File: config.mk
export PLATFORM = asap7
export DESIGN_NAME = mux2_sync
export DESIGN_NICKNAME = d
export VERILOG_FILES = /design/src/rtl/mux2_sync.sv
export SDC_FILE = /design/constraint.sdc
export NUM_CORES = 1
export LEC_CHECK = 0
export ABC_AREA = 1
export BUFFER_PORTS_ARGS = -buffer_cell BUFx2_ASAP7_75t_R
export CAP_MARGIN = 30
export CORE_AREA = 1 1 5.1 5.3
export CORNER = BC
export CTS_BUF_LIST = BUFx16f_ASAP7_75t_R
export CTS_CLUSTER_DIAMETER = 8
export DETAILED_ROUTE_END_ITERATION = 6
export DIE_AREA = 0 0 6.1 6.3
export SETUP_SLACK_MARGIN = 5.0
export SLEW_MARGIN = 20
export SYNTH_ARGS = -nofsm -noshare
export SYNTH_HDL_FRONTEND = slang
export SYNTH_SLANG_ARGS = --single-unit
export TNS_END_PERCENT = 10
File: constraint.sdc
# times in ps, capacitances in fF
create_clock -name clk -period 90 [get_ports clk]
set_input_delay 4.5 -clock clk [delete_from_list [all_inputs] [get_ports clk]]
set_output_delay 4.5 -clock clk [all_outputs]
set_load 2 [all_outputs]
File: src/rtl/mux2_sync.sv
// mux2_sync: WIDTH-bit 2:1 selector (Sel ? B : A); REG_OUT=1 adds an enabled output register with sync reset and a valid flag, REG_OUT=0 is purely combinational with out_valid tied high
module mux2_sync #(
  parameter int WIDTH = 4,
  parameter bit REG_OUT = 1
) (
  input  logic             clk,
  input  logic             rst,
  input  logic             en,
  input  logic [WIDTH-1:0] A,
  input  logic [WIDTH-1:0] B,
  input  logic             Sel,
  output logic [WIDTH-1:0] Out,
  output logic             out_valid
);
  logic [WIDTH-1:0] mux_d, q;
  logic             v;
  assign mux_d = Sel ? B : A;
  always_ff @(posedge clk) begin
    if (rst) begin
      q <= '0;
      v <= 1'b0;
    end else if (en) begin
      q <= mux_d;
      v <= 1'b1;
    end
  end
  assign Out       = REG_OUT ? q : mux_d;
  assign out_valid = REG_OUT ? v : 1'b1;
endmodule

==> run summary <==
CRITICAL PATH
-----------------------------------------------------------------------------------------------
Arrival @ worst endpoint                                                                  84 ps
Origin of the critical flop-to-flop path                                                 Out[3]
Critical path endpoint category                                                      output pin
Worst reg2reg path depth                                                                      4
Terminus of the critical flop-to-flop path                                               Out[3]
Worst setup path start                                                                   Out[3]
Worst Path Class, Setup                                                              reg -> out
Required time at the endpoint of the critical path                                        86 ps
Element type at the critical path start                                                    flop
Worst reg-to-reg setup slack                                                               6 ps
Maximum fanout count along the critical path                                                  2

LOGIC SYNTHESIS
-----------------------------------------------------------------------------------------------
Number of distinct library cells after synthesis                                             10
Proportion of synthesized chip area in sequential cells                                   0.358
Average size of a mapped cell                                                        0.131 um^2
Synthesized instance count                                                                   31
Post-synth design cell area                                                           4.07 um^2
Number of register bits inferred by synthesis                                                 5
Post-synth net total                                                                         43
Number of warnings issued by yosys                                                            1

FINISH
-----------------------------------------------------------------------------------------------
Leading cell type in the layout, fill and taps excluded                            BUFx2_ASAP7_75t_R
Final cell count without fillers                                                             94
Ant diodes                                                                                    0
Ratio of cells with drive above 1 in the final layout                                     0.609
Area growth syn-to-layout                                                                  100%
Nets@finish                                                                                  77
Final design utilization                                                                  0.496
Number of filler instances in the final layout                                               91
Commonest cells after routing, fill and taps aside                                 20 x BUFx2_ASAP7_75t_R, 10 x BUFx3_ASAP7_75t_R, 8 x AOI21x1_ASAP7_75t_R
Area of all placed cells without fillers                                              8.14 um^2

DIE
-----------------------------------------------------------------------------------------------
Site row count                                                                               15
Core ar.                                                                              16.4 um^2
Die outline width                                                                       6.10 um
Die Span Y                                                                              6.30 um
Number of top-level pins                                                                     17
Starting density of the core                                                              0.248
Die area                                                                              38.4 um^2

STATUS
-----------------------------------------------------------------------------------------------
Run status                                                                         complete, no violations

CLOCK TREE
-----------------------------------------------------------------------------------------------
Number of H-tree levels                                                                       1
Clock net sink count                                                                          5
Clock buffer depth                                                                            2
Clock latency on the worst-skew pair                                                      26 ps
Clk Tree Root Cell                                                                 BUFx16f_ASAP7_75t_R
Number of buffers inserted during clock tree synthesis                                        3
Clock tree from TritonCTS                                                                 built
Clock input transition at the sequential cells of the worst setup and hold paths           5 ps

GLOBAL ROUTING
-----------------------------------------------------------------------------------------------
Tot GR Track Use                                                                         0.0348
Overall overflow remaining after global route                                                 0
Global-route wire length before repair                                                   151 um
Pin count of the biggest net entering global routing                                          7
Number of global-route vias before repair                                                   376

ROUTING
-----------------------------------------------------------------------------------------------
WL per Instance                                                                        0.936 um
Via count of the routed design                                                              364
# DRC                                                                                         0
Sum of routed wire length over all layers                                                 88 um
Pre-antenna DRT Iters                                                                         2
DR iter-0 viols                                                                               9
Number of vias per cell after detailed routing                                             3.87
Antenna Violating Nets Remaining                                                              0

TIMING
-----------------------------------------------------------------------------------------------
Setup total negative slack                                                                 0 ps
Final cycle utilization of the critical path                                              0.982
Final Hold Violating Endpoints                                                                0
Upper clock frequency limit                                                            11.3 GHz
RSZ-0062 raised after global routing                                                        yes
Final setup vio count                                                                         0
Worst Tran Pin Value                                                                    40.2 ps
Post-route clock skew                                                                      0 ps
Max Transition Viols Final                                                                    0
Final Critical Period                                                                   88.4 ps
Relative slew margins                                                                     0.874
Minimum hold slack                                                                      4.76 ps

HOLD PATH
-----------------------------------------------------------------------------------------------
Endpoint of the worst hold path                                                          Out[0]
Hold WC Path Type                                                                     in -> reg
Launch point of the worst hold path                                                        B[0]
Instance count along the most critical hold path                                              4

PWR
-----------------------------------------------------------------------------------------------
Pwr/cell area                                                                      66100 nW/um^2
Maximum vdd ir drop                                                                     26.7 mV
Leakage dissipation                                                                     4.64 nW

PLACE
-----------------------------------------------------------------------------------------------
Placement Cell Area                                                                   5.96 um^2
Cell count after placement                                                                   76
IO buf count                                                                                 16
RePlAce Congestion                                                                        0.458
Detailed Place HPWL                                                                     64.6 um

FLOW RUN
-----------------------------------------------------------------------------------------------
Max cap viols                                                                                 0

[worst max path at each step]
stage                      endpoint
after CTS                 out_valid
after global placement       Out[0]
final                        Out[3]
after global routing         Out[0]
after detailed placement     Out[2]
after floorplan              Out[2]
[cell type report]
cell class                 instances  area [um^2]  area share
multi-input combinational         17         1.85       0.228
clock inverter                     1       0.0437     0.00538
inverter                           8        0.612      0.0753
clock buffer                       3        0.962       0.118
tap                               30        0.875       0.108
timing repair buffer              30         2.33       0.287
sequential                         5         1.46       0.179
[worst max-delay path, stage by stage (launching register included)]
cell	delay, ps
DFFHQNx1_ASAP7_75t_R	34
INVx1_ASAP7_75t_R	9
BUFx3_ASAP7_75t_R	15
[registers in the layout, indices dropped and copies added, names as in the netlist]
register	flops
out_valid	1
Out	4
[layer usage]
layer	track usage	share of wire	wire (um)	vias up
M7	0	0	0	-
M6	0	0	0	0
M5	0.0185	0.034	3	0
M4	0.0436	0.19	17	5
M3	0.0553	0.40	35	22
M2	0.0596	0.35	31	175
M1	-	-	-	162
[synthesized netlist by cell type]
| library cell | n | share of area |
|---|---|---|
| DFFHQNx1_ASAP7_75t_R | 5 | 0.36 |
| INVx11_ASAP7_75t_R | 1 | 0.047 |
| INVx2_ASAP7_75t_R | 3 | 0.043 |
| INVx1_ASAP7_75t_R | 3 | 0.032 |
| AOI21x1_ASAP7_75t_R | 8 | 0.23 |
| INVx6_ASAP7_75t_R | 1 | 0.029 |
| BUFx6f_ASAP7_75t_R | 1 | 0.036 |
| NAND2x1_ASAP7_75t_R | 4 | 0.086 |
| OA21x2_ASAP7_75t_R | 1 | 0.025 |
| OAI21x1_ASAP7_75t_R | 4 | 0.11 |
[what timing repair did]
action	CTS	global route
cloned	0	0
setup buffers	4	1
endpoints found under the setup margin	5	9
endpoints found under the hold margin	4	0
hold buffers	9	0
gates resized for setup	5	0
[logic make-up (layout without fill, tap and decap cells)]
group / Yosys count / after routing / synth area share
AO/OA/AOI/OAI: 13 / 13 / 0.369
buffers and inverters: 9 / 42 / 0.186
flip-flops: 5 / 5 / 0.358
AND/OR/NAND/NOR: 4 / 4 / 0.0860
[stage by stage]
step,setup slack (ps),power (mW)
after global routing,-0.644,0.550
after global placement,14.7,0.152
after CTS,0.916,0.540
after floorplan,11.1,0.129
final,1.64,0.538
after detailed placement,14.6,0.152
[where the power goes]
group	switching, mW	internal (mW)
clock	0.0631	0.305
sequential	0.00215	0.0912
combinational	0.0367	0.0397
Note: power is estimated with default switching activity, not from simulation.
